==> src/rtl/magma_seq_pkg.sv <==
// magma_seq_pkg: shared constants for the Magma CTR sequencer.
//   State encodings (IDLE/START/WAIT/OUT), default block/key/IV widths and
//   the default watchdog limit used when MAGMA_SEQ_TIMEOUT_EN is defined.
package magma_seq_pkg;
  localparam int BLOCK_W     = 64;
  localparam int KEY_W       = 256;
  localparam int IV_W        = 32;
  localparam int TIMEOUT_CYC = 1024;

  typedef logic [1:0] state_t;
  localparam logic [1:0] ST_IDLE  = 2'd0;
  localparam logic [1:0] ST_START = 2'd1;
  localparam logic [1:0] ST_WAIT  = 2'd2;
  localparam logic [1:0] ST_OUT   = 2'd3;
endpackage

==> src/rtl/magma_seq_watchdog.sv <==
// magma_seq_watchdog: cycle counter that flags a core that never answers.
//   clk, reset : clock, synchronous active-high reset
//   run        : high while the sequencer waits on the core
//   clear      : restart the count
//   expired    : high in the TIMEOUT_CYC-th consecutive run cycle
// Only instantiated when MAGMA_SEQ_TIMEOUT_EN is defined.
module magma_seq_watchdog #(
  parameter int TIMEOUT_CYC = magma_seq_pkg::TIMEOUT_CYC
) (
  input  logic clk,
  input  logic reset,
  input  logic run,
  input  logic clear,
  output logic expired
);
  localparam logic [15:0] LIMIT = 16'(TIMEOUT_CYC - 1);

  logic [15:0] cnt;

  always_ff @(posedge clk) begin
    if (reset || clear) cnt <= '0;
    else if (run)       cnt <= cnt + 16'd1;
  end

  // cnt is 0 in the first run cycle, so LIMIT marks the last allowed one
  assign expired = run && (cnt == LIMIT);
endmodule

==> src/rtl/magma_ctr_sequencer.sv <==
// magma_ctr_sequencer: counter-mode (gamma) sequencer for one magma core.
//   Accepts input blocks over in_valid/in_ready, presents counter {iv,0..}
//   to the core, pulses core_start once per block, waits for core_done and
//   returns in_data ^ keystream over out_valid/out_ready.
// Ports:
//   clk, reset          : clock, synchronous active-high reset
//   key, iv, iv_load    : new-message load (sampled in IDLE only)
//   in_valid/ready/data : input block handshake
//   out_valid/ready/data: result block handshake
//   core_start, core_data_in, core_key, core_data_out, core_done : core side
//   busy, blk_cnt, err  : status (blk_cnt saturates, err is sticky)
// Optional: define MAGMA_SEQ_TIMEOUT_EN to add the WAIT watchdog and err.
module magma_ctr_sequencer #(
  parameter int BLOCK_W     = magma_seq_pkg::BLOCK_W,
  parameter int KEY_W       = magma_seq_pkg::KEY_W,
  parameter int IV_W        = magma_seq_pkg::IV_W,
  parameter int TIMEOUT_CYC = magma_seq_pkg::TIMEOUT_CYC
) (
  input  logic               clk,
  input  logic               reset,
  input  logic [KEY_W-1:0]   key,
  input  logic [IV_W-1:0]    iv,
  input  logic               iv_load,
  input  logic               in_valid,
  output logic               in_ready,
  input  logic [BLOCK_W-1:0] in_data,
  output logic               out_valid,
  input  logic               out_ready,
  output logic [BLOCK_W-1:0] out_data,
  output logic               core_start,
  output logic [BLOCK_W-1:0] core_data_in,
  output logic [KEY_W-1:0]   core_key,
  input  logic [BLOCK_W-1:0] core_data_out,
  input  logic               core_done,
  output logic               busy,
  output logic [15:0]        blk_cnt,
  output logic               err
);
  import magma_seq_pkg::*;

  state_t             state;
  logic [BLOCK_W-1:0] ctr, din_r, out_r;
  logic [KEY_W-1:0]   key_r;
  logic               wd_expired;

  // iv_load steals the IDLE cycle; reset holds ready low in its own cycle
  assign in_ready     = (state == ST_IDLE) && !reset && !iv_load;
  assign out_valid    = (state == ST_OUT);
  assign core_start   = (state == ST_START);
  assign busy         = (state != ST_IDLE);
  assign out_data     = out_r;
  assign core_data_in = ctr;
  assign core_key     = key_r;

  always_ff @(posedge clk) begin
    if (reset) begin
      state   <= ST_IDLE;
      ctr     <= '0;
      key_r   <= '0;
      din_r   <= '0;
      out_r   <= '0;
      blk_cnt <= '0;
    end else begin
      case (state)
        ST_IDLE: begin
          if (iv_load) begin
            key_r   <= key;
            ctr     <= {iv, {(BLOCK_W-IV_W){1'b0}}};
            blk_cnt <= '0;
          end else if (in_valid) begin
            din_r <= in_data;
            state <= ST_START;
          end
        end
        ST_START: state <= ST_WAIT;
        ST_WAIT: begin
          if (core_done) begin
            out_r <= din_r ^ core_data_out;
            state <= ST_OUT;
          end else if (wd_expired) begin
            // block dropped, counter kept so the message can be retried
            state <= ST_IDLE;
          end
        end
        default: begin
          if (out_ready) begin
            ctr   <= ctr + BLOCK_W'(1);
            if (blk_cnt != 16'hFFFF) blk_cnt <= blk_cnt + 16'd1;
            state <= ST_IDLE;
          end
        end
      endcase
    end
  end

`ifdef MAGMA_SEQ_TIMEOUT_EN
  magma_seq_watchdog #(.TIMEOUT_CYC(TIMEOUT_CYC)) u_wd (
    .clk    (clk),
    .reset  (reset),
    .run    (state == ST_WAIT),
    .clear  (state != ST_WAIT),
    .expired(wd_expired)
  );

  always_ff @(posedge clk) begin
    if (reset)                                             err <= 1'b0;
    else if (state == ST_IDLE && iv_load)                  err <= 1'b0;
    else if (state == ST_WAIT && !core_done && wd_expired) err <= 1'b1;
  end
`else
  logic unused_timeout;
  assign unused_timeout = ^TIMEOUT_CYC[15:0];
  assign wd_expired     = 1'b0;
  assign err            = 1'b0;
`endif
endmodule

==> config.mk <==
export PLATFORM = asap7
export DESIGN_NAME = magma_ctr_sequencer
export DESIGN_NICKNAME = d
export VERILOG_FILES = /design/src/rtl/magma_seq_pkg.sv /design/src/rtl/magma_seq_watchdog.sv /design/src/rtl/magma_ctr_sequencer.sv
export SDC_FILE = /design/constraint.sdc
export NUM_CORES = 1
export LEC_CHECK = 0
export BUFFER_PORTS_ARGS = -buffer_cell BUFx2_ASAP7_75t_R
export CORE_AREA = 1 1 27.2 27.4
export CORNER = BC
export DETAILED_ROUTE_END_ITERATION = 12
export DIE_AREA = 0 0 28.2 28.4
export HOLD_SLACK_MARGIN = 5.0
export PLACE_DENSITY_LB_ADDON = 0.12
export RECOVER_POWER = 100
export SLEW_MARGIN = 25
export SYNTH_ARGS = -nofsm -noshare
export SYNTH_HDL_FRONTEND = slang
export SYNTH_HIERARCHICAL = 1
export SYNTH_MINIMUM_KEEP_SIZE = 0
export SYNTH_SLANG_ARGS = --single-unit
==> constraint.sdc <==
# times in ps, capacitances in fF
create_clock -name clk -period 305 [get_ports clk]
set_input_delay 15.25 -clock clk [delete_from_list [all_inputs] [get_ports clk]]
set_output_delay 15.25 -clock clk [all_outputs]
set_load 1 [all_outputs]
==> results of run 1 <==
-- cell usage in the layout (no fill, tap or decap), drive strengths merged --
cell type	count
OR4	47
AND4	1
DFFHQN	466
AOI22	7
OR2	275
OR3	50
AO31	2
AOI21	18
AND2	39
AO22	12
NOR3	3
INV	419
NAND3	2
OA21	25
NAND2	146
AO21	20
BUF	2312
NOR2	17
AND3	25
AO32	15
AND5	1
OA31	2
OA211	390
OA221	1
OAI21	13
OA222	1
AOI221	1
XNOR2	88
AO211	1
TIELO	1
AOI211	3
AO221	4
OR5	18
-- report_power, final --
group	switching [uW]	total [uW]	internal, uW
clock network	836	1770	937
logic	599	1550	949
registers	87.7	2620	2540
-- critical path, stage by stage (launching register included) --
cell	delay [ps]
DFFHQNx1_ASAP7_75t_R	60
NAND2x1_ASAP7_75t_R	22
OR3x4_ASAP7_75t_R	59
BUFx2_ASAP7_75t_R	63
NAND2x1_ASAP7_75t_R	22
OA211x2_ASAP7_75t_R	23
BUFx2_ASAP7_75t_R	14
-- kinds of logic (layout without fill, tap and decap cells) --
kind of cell	after synthesis	in the layout	share of synthesized area, %
xor+xnor	88	88	4.76
compound gates	515	515	20.4
simple gates	624	624	19.0
other cells	1	1	0.0148
buf+inv	570	2731	9.96
flops	466	466	45.8
-- stage by stage --
stage / total power, uW / instances / util, %
final: 5950 / 4668 / 68.5
after global routing: 6080 / 4668 / 68.5
after CTS: 5670 / 3896 / 60.4
after detailed placement: 3740 / 3202 / 51.9
after global placement: 3730 / 3202 / 51.9
after floorplan: 3370 / 2264 / -
-- registers in the layout, summed over array words and instances (netlist names) --
name          cells
blk_cnt          16
core_data_in     64
core_key        256
din_r            64
out_data         64
state             2
-- layer usage --
layer / GRT usage, % / up-vias / share of wire (%)
M7: 0 / - / 0.048
M5: 5.50 / 6 / 6.3
M2: 28.0 / 15700 / 32
M6: 0 / 4 / 0
M4: 7.20 / 567 / 15
M3: 26.0 / 2548 / 47
M1: - / 11700 / -
-- layout make-up --
class,instances,area (sq um)
well taps,243,7.09
repair buffers,2273,166
tie cells,1,0.0437
multi-input cells,1227,131
inverters,414,18.1
fillers,3158,215
clock buffers,39,10.1
clock inverters,5,0.467
flip-flops and latches,466,136
-- timing repair --
action | 4_1_cts | 5_1_grt
setup buffers | 0 | 0
hold buffers | 650 | 772
endpoints found under the hold margin | 421 | 303
-- how the worst max path moves through the flow --
stage,end,cells past startpoint,start
after global placement,core_data_in[53],7,core_data_in[2]
after detailed placement,core_data_in[53],7,core_data_in[2]
final,din_r[57],6,state[0]
after floorplan,core_data_in[59],6,core_data_in[40]
after CTS,core_data_in[42],8,core_data_in[4]
after global routing,core_data_in[42],8,core_data_in[2]
==> metrics.cfg, run 1 <==
[outcome]
outcome = completed

[die]
ioPinCount = 827
starting_density_of_the_core_pct = 43.3
die_w_um = 28.2
core_area_sq_um = 685
die_h_um = 28.4
core.rowCount = 97
dieArea_sq_um = 801

[synthesis]
synth.net_count = 2686
synth_top_cell_area_share_pct = 45.8
yosys-top-cells-area = DFFHQNx1_ASAP7_75t_R, OA211x2_ASAP7_75t_R, OR2x2_ASAP7_75t_R
postSynthRegisterBits = 466
syn_area_per_cell_sq_um = 0.131
synth_top_cell_by_area = DFFHQNx1_ASAP7_75t_R
asyncSetResetFlopFracSynth_pct = 0
dominantRegCellSynth = DFFHQNx1_ASAP7_75t_R
synth_seq_area_share_pct = 45.8
synth_top_cells_by_count = DFFHQNx1_ASAP7_75t_R, INVx1_ASAP7_75t_R, OA211x2_ASAP7_75t_R, OR2x2_ASAP7_75t_R, BUFx2_ASAP7_75t_R
cell_area_after_technology_mapping_sq_um = 297
gate_count_of_the_mapped_netlist = 2264
synth.distinct_cells = 37
synth_most_common_cell = DFFHQNx1_ASAP7_75t_R
number_of_warnings_reported_in_the_yosys_synthesis_log = 32

[cts]
cts_num_sinks = 466
clk_path_buf_depth = 3
cts-root-buf = BUFx8_ASAP7_75t_R
ctsResizeCount = 0
cts_htree_levels = 1
tritoncts = done
clock_pin_slew_worst_setup_and_hold_paths_ps = 14
worst_skew_pair.late_latency_ps = 76
cts_made_buffers = 25

[pwr]
ir_worst_vdd_v = 0.00868
static-leakage-power_uw = 0.307
power-per-cell-area_nw_per_um2 = 12700

[place]
numPortBuffers = 825
pre_cts_ws_ps = 43.8
detailedPlacementHpwl_um = 6800
replace_congestion = 0.614
placedInstanceArea_sq_um = 356

[global_routing]
grt-ovfl-total = 0
pin_count_of_the_biggest_net_entering_global_routing = 123
grt_usage_pct = 13.5
number_of_global_route_vias_before_repair = 24500
wire_length_of_the_first_global_routing_pass_um = 13900

[routing]
via_count = 30500
wl_per_cell_um = 2.25
detail_route.first_pass.iterations = 4
finalWirelength_um = 10500
avgViaCountPerCell = 6.54
detail-route-antenna-nets = 0
wl_m3_um = 4900
detail_route.drc_violations = 0
detail_route.wirelength.m2_um = 3330
detailedRoute.firstIterationViolations = 796
m4_wirelength_um = 1590

[cells_and_area]
flow.area_growth_from_synthesis_pct = 58.2
layout-drive-gt1-share_pct = 71.2
finish.net_count = 4830
non_filler_cell_area_final_sq_um = 469
diodes = 0

[critical_path]
critPathArrivalTime_ps = 361
critical_path.startpoint_type = register
r2r-start = state[0]
worst_r2r_endpoint = din_r[57]
critPathKind = reg2reg
timing.reg2reg.setup_slack_ps = 10
crit_path_end_kind = register
critPathRequiredTime_ps = 372
cp_max_fo = 37
worst_r2r_path_depth = 6

[timing]
timing.hold.ws_ps = 7.99
worst_slack_ps = 10.4
timing_max_transition_violations_final = 0
timing.final.crit_share_pct = 96.6
fin_setup_tns_ps = 0
rsz_0062_raised_after_global_routing = no
slew_headroom_pct = 20.1
final_period_minus_worst_setup_slack_ps = 295
finalSetupViolCount = 0
hold_viol = 0
fin_worst_skew_ps = 9.76
tightest_slew_ps = 256
fmaxAchievable_ghz = 3.39

[flow_run]
total_of_max_cap_violations = 0

[hold_path]
min_to = din_r[17]
worstHoldPathCells = 6
worstHoldPathType = in2reg
holdCritStartpoint = in_data[17]

Power figures use the tool's default switching activity.
==> run 2: changes to the inputs <==
- CORE_AREA: 1 1 27.2 27.4 -> 1 1 27 27.2
- DIE_AREA: 0 0 28.2 28.4 -> 0 0 28 28.2
- clock period: 305 -> 245 ps (I/O delays scaled with it)
==> run 2 against run 1 <==
- the flow now finishes with violations (hold timing)
- sequential cell count unchanged
- clock skew grew 0.65 ps
- sequential share of layout area decreased by 0.80 points
- combinational power rose by 30%
- sequential power grew 24%
- maximum frequency rose by 22%
- routed wire length rose by 6.2%
- largest power group unchanged
==> metrics.cfg, run 2 (same netlist as run 1, synthesis figures left out) <==
[routing]
detail_route.wirelength.m2_um = 3410  ; +2.3%
via_count = 31800  ; +4.2%
avgViaCountPerCell = 6.65  ; +1.6%
detail-route-antenna-nets = 0  ; unchanged
detail_route.first_pass.iterations = 4  ; unchanged
detailedRoute.firstIterationViolations = 760  ; -4.5%
m4_wirelength_um = 1720  ; +7.7%
wl_m3_um = 5320  ; +8.6%
finalWirelength_um = 11100  ; +6.2%
detail_route.drc_violations = 0  ; unchanged
highest-signal-layer = M7
wl_per_cell_um = 2.33  ; +3.5%

[pwr]
pwr-share-seq_pct = 42.7  ; -1.4 points
ir_worst_vdd_v = 0.00885  ; +1.9%
power_frac_comb_pct = 26.3  ; +0.3 points
internal_power_uw = 5690  ; +29%
power_switching_uw = 1950  ; +28%
clkPwrFrac_pct = 31.0  ; +1.2 points
static-leakage-power_uw = 0.324  ; +5.8%
power-per-cell-area_nw_per_um2 = 15800  ; +25%
switching_share_pct = 25.5  ; -0.095 points

[die]
core_area_sq_um = 673  ; -1.6%
core.rowCount = 96  ; -1.0%
starting_density_of_the_core_pct = 44.0  ; +0.72 points
ioPinCount = 827  ; unchanged
die_w_um = 28  ; -0.71%
die_h_um = 28.2  ; -0.70%
dieArea_sq_um = 790  ; -1.4%

[hold_path]
worstHoldPathType = in2reg

[flow_run]
total_of_max_cap_violations = 0  ; unchanged

[global_routing]
number_of_global_route_vias_before_repair = 25000  ; +2.0%
pin_count_of_the_biggest_net_entering_global_routing = 105  ; -15%
grt-ovfl-total = 0  ; unchanged
wire_length_of_the_first_global_routing_pass_um = 14200  ; +2.0%
grt_usage_pct = 14.0  ; +0.46 points

[cts]
cts-root-buf = BUFx8_ASAP7_75t_R
cts_made_buffers = 25  ; unchanged
clk_path_buf_depth = 3  ; unchanged
tritoncts = done
clock_pin_slew_worst_setup_and_hold_paths_ps = 19  ; +4 ps
cts_htree_levels = 1  ; unchanged
worst_skew_pair.late_latency_ps = 77  ; about the same
cts_num_sinks = 466  ; unchanged

[critical_path]
critPathRequiredTime_ps = 306  ; -66 ps
critPathKind = reg2reg
crit_path_end_kind = register
critical_path.startpoint_type = register
cp_max_fo = 7  ; -81%
critPathArrivalTime_ps = 302  ; -59 ps

[cells_and_area]
finish.net_count = 4949  ; +2.5%
layout-drive-gt1-share_pct = 72.2  ; +0.94 points
non_filler_cell_area_final_sq_um = 483  ; +2.9%
layout.cells.most_common_list = BUFx2_ASAP7_75t_R, DFFHQNx1_ASAP7_75t_R, INVx1_ASAP7_75t_R, OA211x2_ASAP7_75t_R, OR2x2_ASAP7_75t_R
flow.area_growth_from_synthesis_pct = 62.7
diodes = 0  ; unchanged
number_of_flip_flops_under_the_largest_register_name = 256  ; unchanged
mostFrequentLayoutCell = BUFx2_ASAP7_75t_R

[place]
detailedPlacementHpwl_um = 6950  ; +2.2%
numPortBuffers = 825  ; unchanged
replace_congestion = 0.616  ; +0.31%
placedInstanceArea_sq_um = 362  ; +1.9%

[timing]
slew_headroom_pct = 52.4  ; +32 points
finalSetupViolCount = 0  ; unchanged
hold_viol = 30  ; +30
tightest_slew_ps = 152  ; -104 ps
fin_worst_skew_ps = 10.4  ; +0.647 ps
timing_max_transition_violations_final = 0  ; unchanged
fin_setup_tns_ps = 0  ; unchanged
fmaxAchievable_ghz = 4.15  ; +22%
timing.hold.ws_ps = -6.43  ; -14.4 ps
final_period_minus_worst_setup_slack_ps = 241  ; -53.7 ps
timing.final.crit_share_pct = 98.3  ; +1.7 points

[outcome]
outcome = finished with violations
failed_checks = hold timing

-- run 2: through the flow --
| step | total power (uW) | hold slack [ps] | setup WS (ps) | instances | utilization [%] |
|---|---|---|---|---|---|
| 2_1_floorplan | 4200 | 15.2 | 5.22 | 2264 | - |
| 3_3_place_gp | 4670 | 30.3 | 6.52 | 3265 | 53.8 |
| 3_5_place_dp | 4680 | 30.0 | 5.12 | 3265 | 53.8 |
| 4_1_cts | 7260 | -31.4 | 0.0165 | 3975 | 62.8 |
| 5_1_grt | 7790 | -9.83 | -0.668 | 4786 | 71.7 |
| 6_report | 7640 | -6.43 | 4.14 | 4786 | 71.7 |
-- run 2: worst paths after layout --
path / start / end / slack [ps] / cells past startpoint
setup reg to reg: core_data_in[19] / core_data_in[53] / 4 / 7
setup / recovery: core_data_in[19] / core_data_in[53] / 4 / 7
hold / removal: in_data[51] / din_r[51] / -6 / 5
hold reg to reg: blk_cnt[15] / blk_cnt[15] / 41 / 1
-- run 2: critical path, cell delays in order, from the launching register on --
cell and delay [ps]:
DFFHQNx1_ASAP7_75t_R 40, OR5x1_ASAP7_75t_R 45, OR2x2_ASAP7_75t_R 29, OR3x2_ASAP7_75t_R 34, BUFx3_ASAP7_75t_R 21, OR3x1_ASAP7_75t_R 20, AO32x1_ASAP7_75t_R 24, AOI21x1_ASAP7_75t_R 9
-- run 2: layout make-up --
type | instances | area (sq um)
clock inverter | 5 | 0.481
tap | 241 | 7.03
inverter | 414 | 18.2
clock buffer | 40 | 11.2
tie | 1 | 0.0437
multi-input combinational | 1228 | 132
sequential | 466 | 136
fill | 2871 | 191
timing repair buffer | 2391 | 178
-- run 2: metal layers --
metal  GRT usage, %  vias up
M1                -    12000
M2             29.4    16300
M3             26.7     2929
M4             7.38      568
M5             5.54       12
M6                0        8
M7                0        -
-- run 2: power groups by stage --
stage	Sequential, uW	Combinational [uW]	Clock [uW]
finish	3260	2010	2370
floorplan	3340	857	0
global route	3270	2080	2450
detailed placement	3350	1330	0
global placement	3350	1330	0
CTS	3260	1620	2380
-- run 2: repair_timing --
item / CTS / global route
setup endpoints to repair: 5 / 61
setup buffers: 2 / 10
gates cloned: 0 / 3
resized for setup: 0 / 15
endpoints found under the hold margin: 422 / 324
pin swaps: 3 / 28
hold buffers: 663 / 799
==> run 3: changes to the inputs <==
- CORE_AREA: 1 1 27 27.2 -> not set
- CORE_ASPECT_RATIO: not set -> 0.6
- CORE_MARGIN: not set -> 1
- CORE_UTILIZATION: not set -> 47
- DIE_AREA: 0 0 28 28.2 -> not set
==> run 3 against run 2 <==
- the flow finishes with violations (hold timing, setup timing)
- clock power fell by 14%
- critical path depth rose by 1
- critical endpoint is now core_key[168]
- design area fell by 1.2%
- combinational power barely moved
- sequential power barely moved
- power fell by 4.2%
- critical path type unchanged
- first-iteration DRC count fell by 12%
==> metrics.cfg, run 3 (same netlist as run 1, synthesis figures left out) <==
[cells_and_area]
finish.net_count = 4923  ; -0.53%
layout.cells.most_common_list = BUFx2_ASAP7_75t_R, DFFHQNx1_ASAP7_75t_R, INVx1_ASAP7_75t_R, OA211x2_ASAP7_75t_R, OR2x2_ASAP7_75t_R
number_of_flip_flops_under_the_largest_register_name = 256  ; unchanged
flow.area_growth_from_synthesis_pct = 60.8
non_filler_cell_area_final_sq_um = 477  ; -1.2%
mostFrequentLayoutCell = BUFx2_ASAP7_75t_R
diodes = 0  ; unchanged
layout-drive-gt1-share_pct = 72.0  ; -0.18 points

[outcome]
failed_checks = hold timing, setup timing
outcome = finished with violations

[timing]
timing.final.crit_share_pct = 115  ; +17 points
fin_worst_skew_ps = 7.02  ; -3.38 ps
tightest_slew_ps = 238  ; +86.1 ps
slew_headroom_pct = 25.5  ; -27 points
worst_slack_ps = -37.3  ; -41.4 ps
fmaxAchievable_ghz = 3.54  ; -15%
timing_max_transition_violations_final = 0  ; unchanged
finalSetupViolCount = 100  ; +100
hold_viol = 23  ; -23%
timing.hold.ws_ps = -12.0  ; -5.60 ps
final_period_minus_worst_setup_slack_ps = 282  ; +41.4 ps
fin_setup_tns_ps = -1280  ; -1280 ps

[hold_path]
holdCritStartpoint = iv[7]
min_to = core_data_in[39]
worstHoldPathType = in2reg
worstHoldPathCells = 6  ; +1

[die]
core.rowCount = 71  ; -26%
dieArea_sq_um = 739  ; -6.5%
starting_density_of_the_core_pct = 47.7  ; +3.7 points
die_w_um = 34.4  ; +23%
core_area_sq_um = 621  ; -7.7%
ioPinCount = 827  ; unchanged
die_h_um = 21.5  ; -24%

[routing]
via_count = 32200  ; +1.1%
detail-route-antenna-nets = 0  ; unchanged
avgViaCountPerCell = 6.86  ; +3.2%
detail_route.drc_violations = 0  ; unchanged
detailedRoute.firstIterationViolations = 672  ; -12%
detail_route.first_pass.iterations = 5  ; +1
wl_per_cell_um = 2.47  ; +6.2%
finalWirelength_um = 11600  ; +4.0%

[pwr]
ir_worst_vdd_v = 0.0128  ; +44%
static-leakage-power_uw = 0.320  ; -1.3%
finalPower_uw = 7330  ; -4.2%
power-per-cell-area_nw_per_um2 = 15400  ; -3.0%

[global_routing]
number_of_global_route_vias_before_repair = 25800  ; +3.0%
grt-ovfl-total = 0  ; unchanged
grt_usage_pct = 15.2  ; +1.2 points
pin_count_of_the_biggest_net_entering_global_routing = 121  ; +15%
wire_length_of_the_first_global_routing_pass_um = 14300  ; +1.3%

[critical_path]
critPathRequiredTime_ps = 312  ; +6 ps
r2r-start = state[0]
cp_max_fo = 81  ; +74
worst_r2r_endpoint = core_key[168]
worst_r2r_path_depth = 8  ; +1
timing.reg2reg.setup_slack_ps = -37  ; -41 ps
critPathKind = reg2reg
crit_path_end_kind = register
critical_path.startpoint_type = register
critPathArrivalTime_ps = 349  ; +47 ps

[place]
placedInstanceArea_sq_um = 361  ; -0.42%
detailedPlacementHpwl_um = 7010  ; +0.92%
pre_cts_ws_ps = -0.904  ; -6.03 ps
numPortBuffers = 825  ; unchanged
replace_congestion = 0.608  ; -1.3%

[cts]
worst_skew_pair.late_latency_ps = 72  ; -5 ps
cts_num_sinks = 466  ; unchanged
tritoncts = done
clock_pin_slew_worst_setup_and_hold_paths_ps = 16  ; -3 ps
cts_made_buffers = 23  ; -8.0%
clk_path_buf_depth = 3  ; unchanged
cts-root-buf = BUFx8_ASAP7_75t_R
cts_htree_levels = 1  ; unchanged

[flow_run]
total_of_max_cap_violations = 0  ; unchanged

[run 3: cell count changes in the layout (fill, tap and decap cells not counted), moves of 2 or more]
| cell | before | now |
|---|---|---|
| INVx6_ASAP7_75t_R | 2 | 0 |
| BUFx24_ASAP7_75t_R | 6 | 3 |
| BUFx3_ASAP7_75t_R | 83 | 80 |
| BUFx2_ASAP7_75t_R | 2289 | 2260 |
| BUFx6f_ASAP7_75t_R | 15 | 21 |
| BUFx4f_ASAP7_75t_R | 2 | 8 |
| BUFx12_ASAP7_75t_R | 6 | 1 |
| BUFx16f_ASAP7_75t_R | 24 | 22 |
[run 3: what timing repair did]
action	4_1_cts	5_1_grt
setup buffers	1	9
endpoints found under the hold margin	422	324
gates cloned	1	3
hold buffers	650	783
pin swaps	1	24
gates resized for setup	1	14
endpoints found under the setup margin	7	158
[run 3: through the flow]
stage | utilization [%] | std cells
6_report | 76.8 | 4690
5_1_grt | 76.8 | 4690
4_1_cts | 67.2 | 3895
3_5_place_dp | 58.1 | 3207
3_3_place_gp | 58.1 | 3207
2_1_floorplan | - | 2264
[run 3: report_power, final]
| part | internal (uW) | switching (uW) |
|---|---|---|
| Sequential | 3150 | 108 |
| Combinational | 1230 | 800 |
| Clock | 1020 | 1020 |
[run 3: worst max-delay path by stage]
stage / start / endpoint / slack (ps) / depth (start not counted)
global route: state[0] / core_key[152] / -35 / 8
floorplan: core_data_in[40] / core_data_in[59] / 5 / 6
detailed placement: core_data_in[3] / core_data_in[42] / -0.9 / 6
CTS: core_data_in[3] / core_data_in[59] / 2 / 6
finish: state[0] / core_key[168] / -37 / 8
global placement: core_data_in[4] / core_data_in[42] / 0.6 / 6
[run 3: layout make-up]
type / count / area (sq um)
tap: 178 / 5.19
tie: 1 / 0.0437
sequential: 466 / 136
clock buffer: 34 / 8.85
fill: 2524 / 144
multi-input combinational: 1229 / 132
inverter: 414 / 18.2
clock inverter: 2 / 0.452
timing repair buffer: 2366 / 176
[run 3: critical path: stages, from the launching register on]
cell,delay (ps)
DFFHQNx1_ASAP7_75t_R,43
BUFx6f_ASAP7_75t_R,16
NAND3x2_ASAP7_75t_R,8
BUFx6f_ASAP7_75t_R,17
BUFx6f_ASAP7_75t_R,17
OR2x2_ASAP7_75t_R,46
BUFx2_ASAP7_75t_R,15
OA211x2_ASAP7_75t_R,24
BUFx2_ASAP7_75t_R,16
[run 3: routing by layer]
layer / routed length [um] / vias up / global-route usage (%)
M1: - / 11900 / -
M2: 3380 / 16400 / 31.2
M3: 5600 / 3090 / 30.1
M4: 1670 / 797 / 6.25
M5: 938 / 2 / 7.29
M6: 0 / 0 / 0
M7: 0 / - / 0
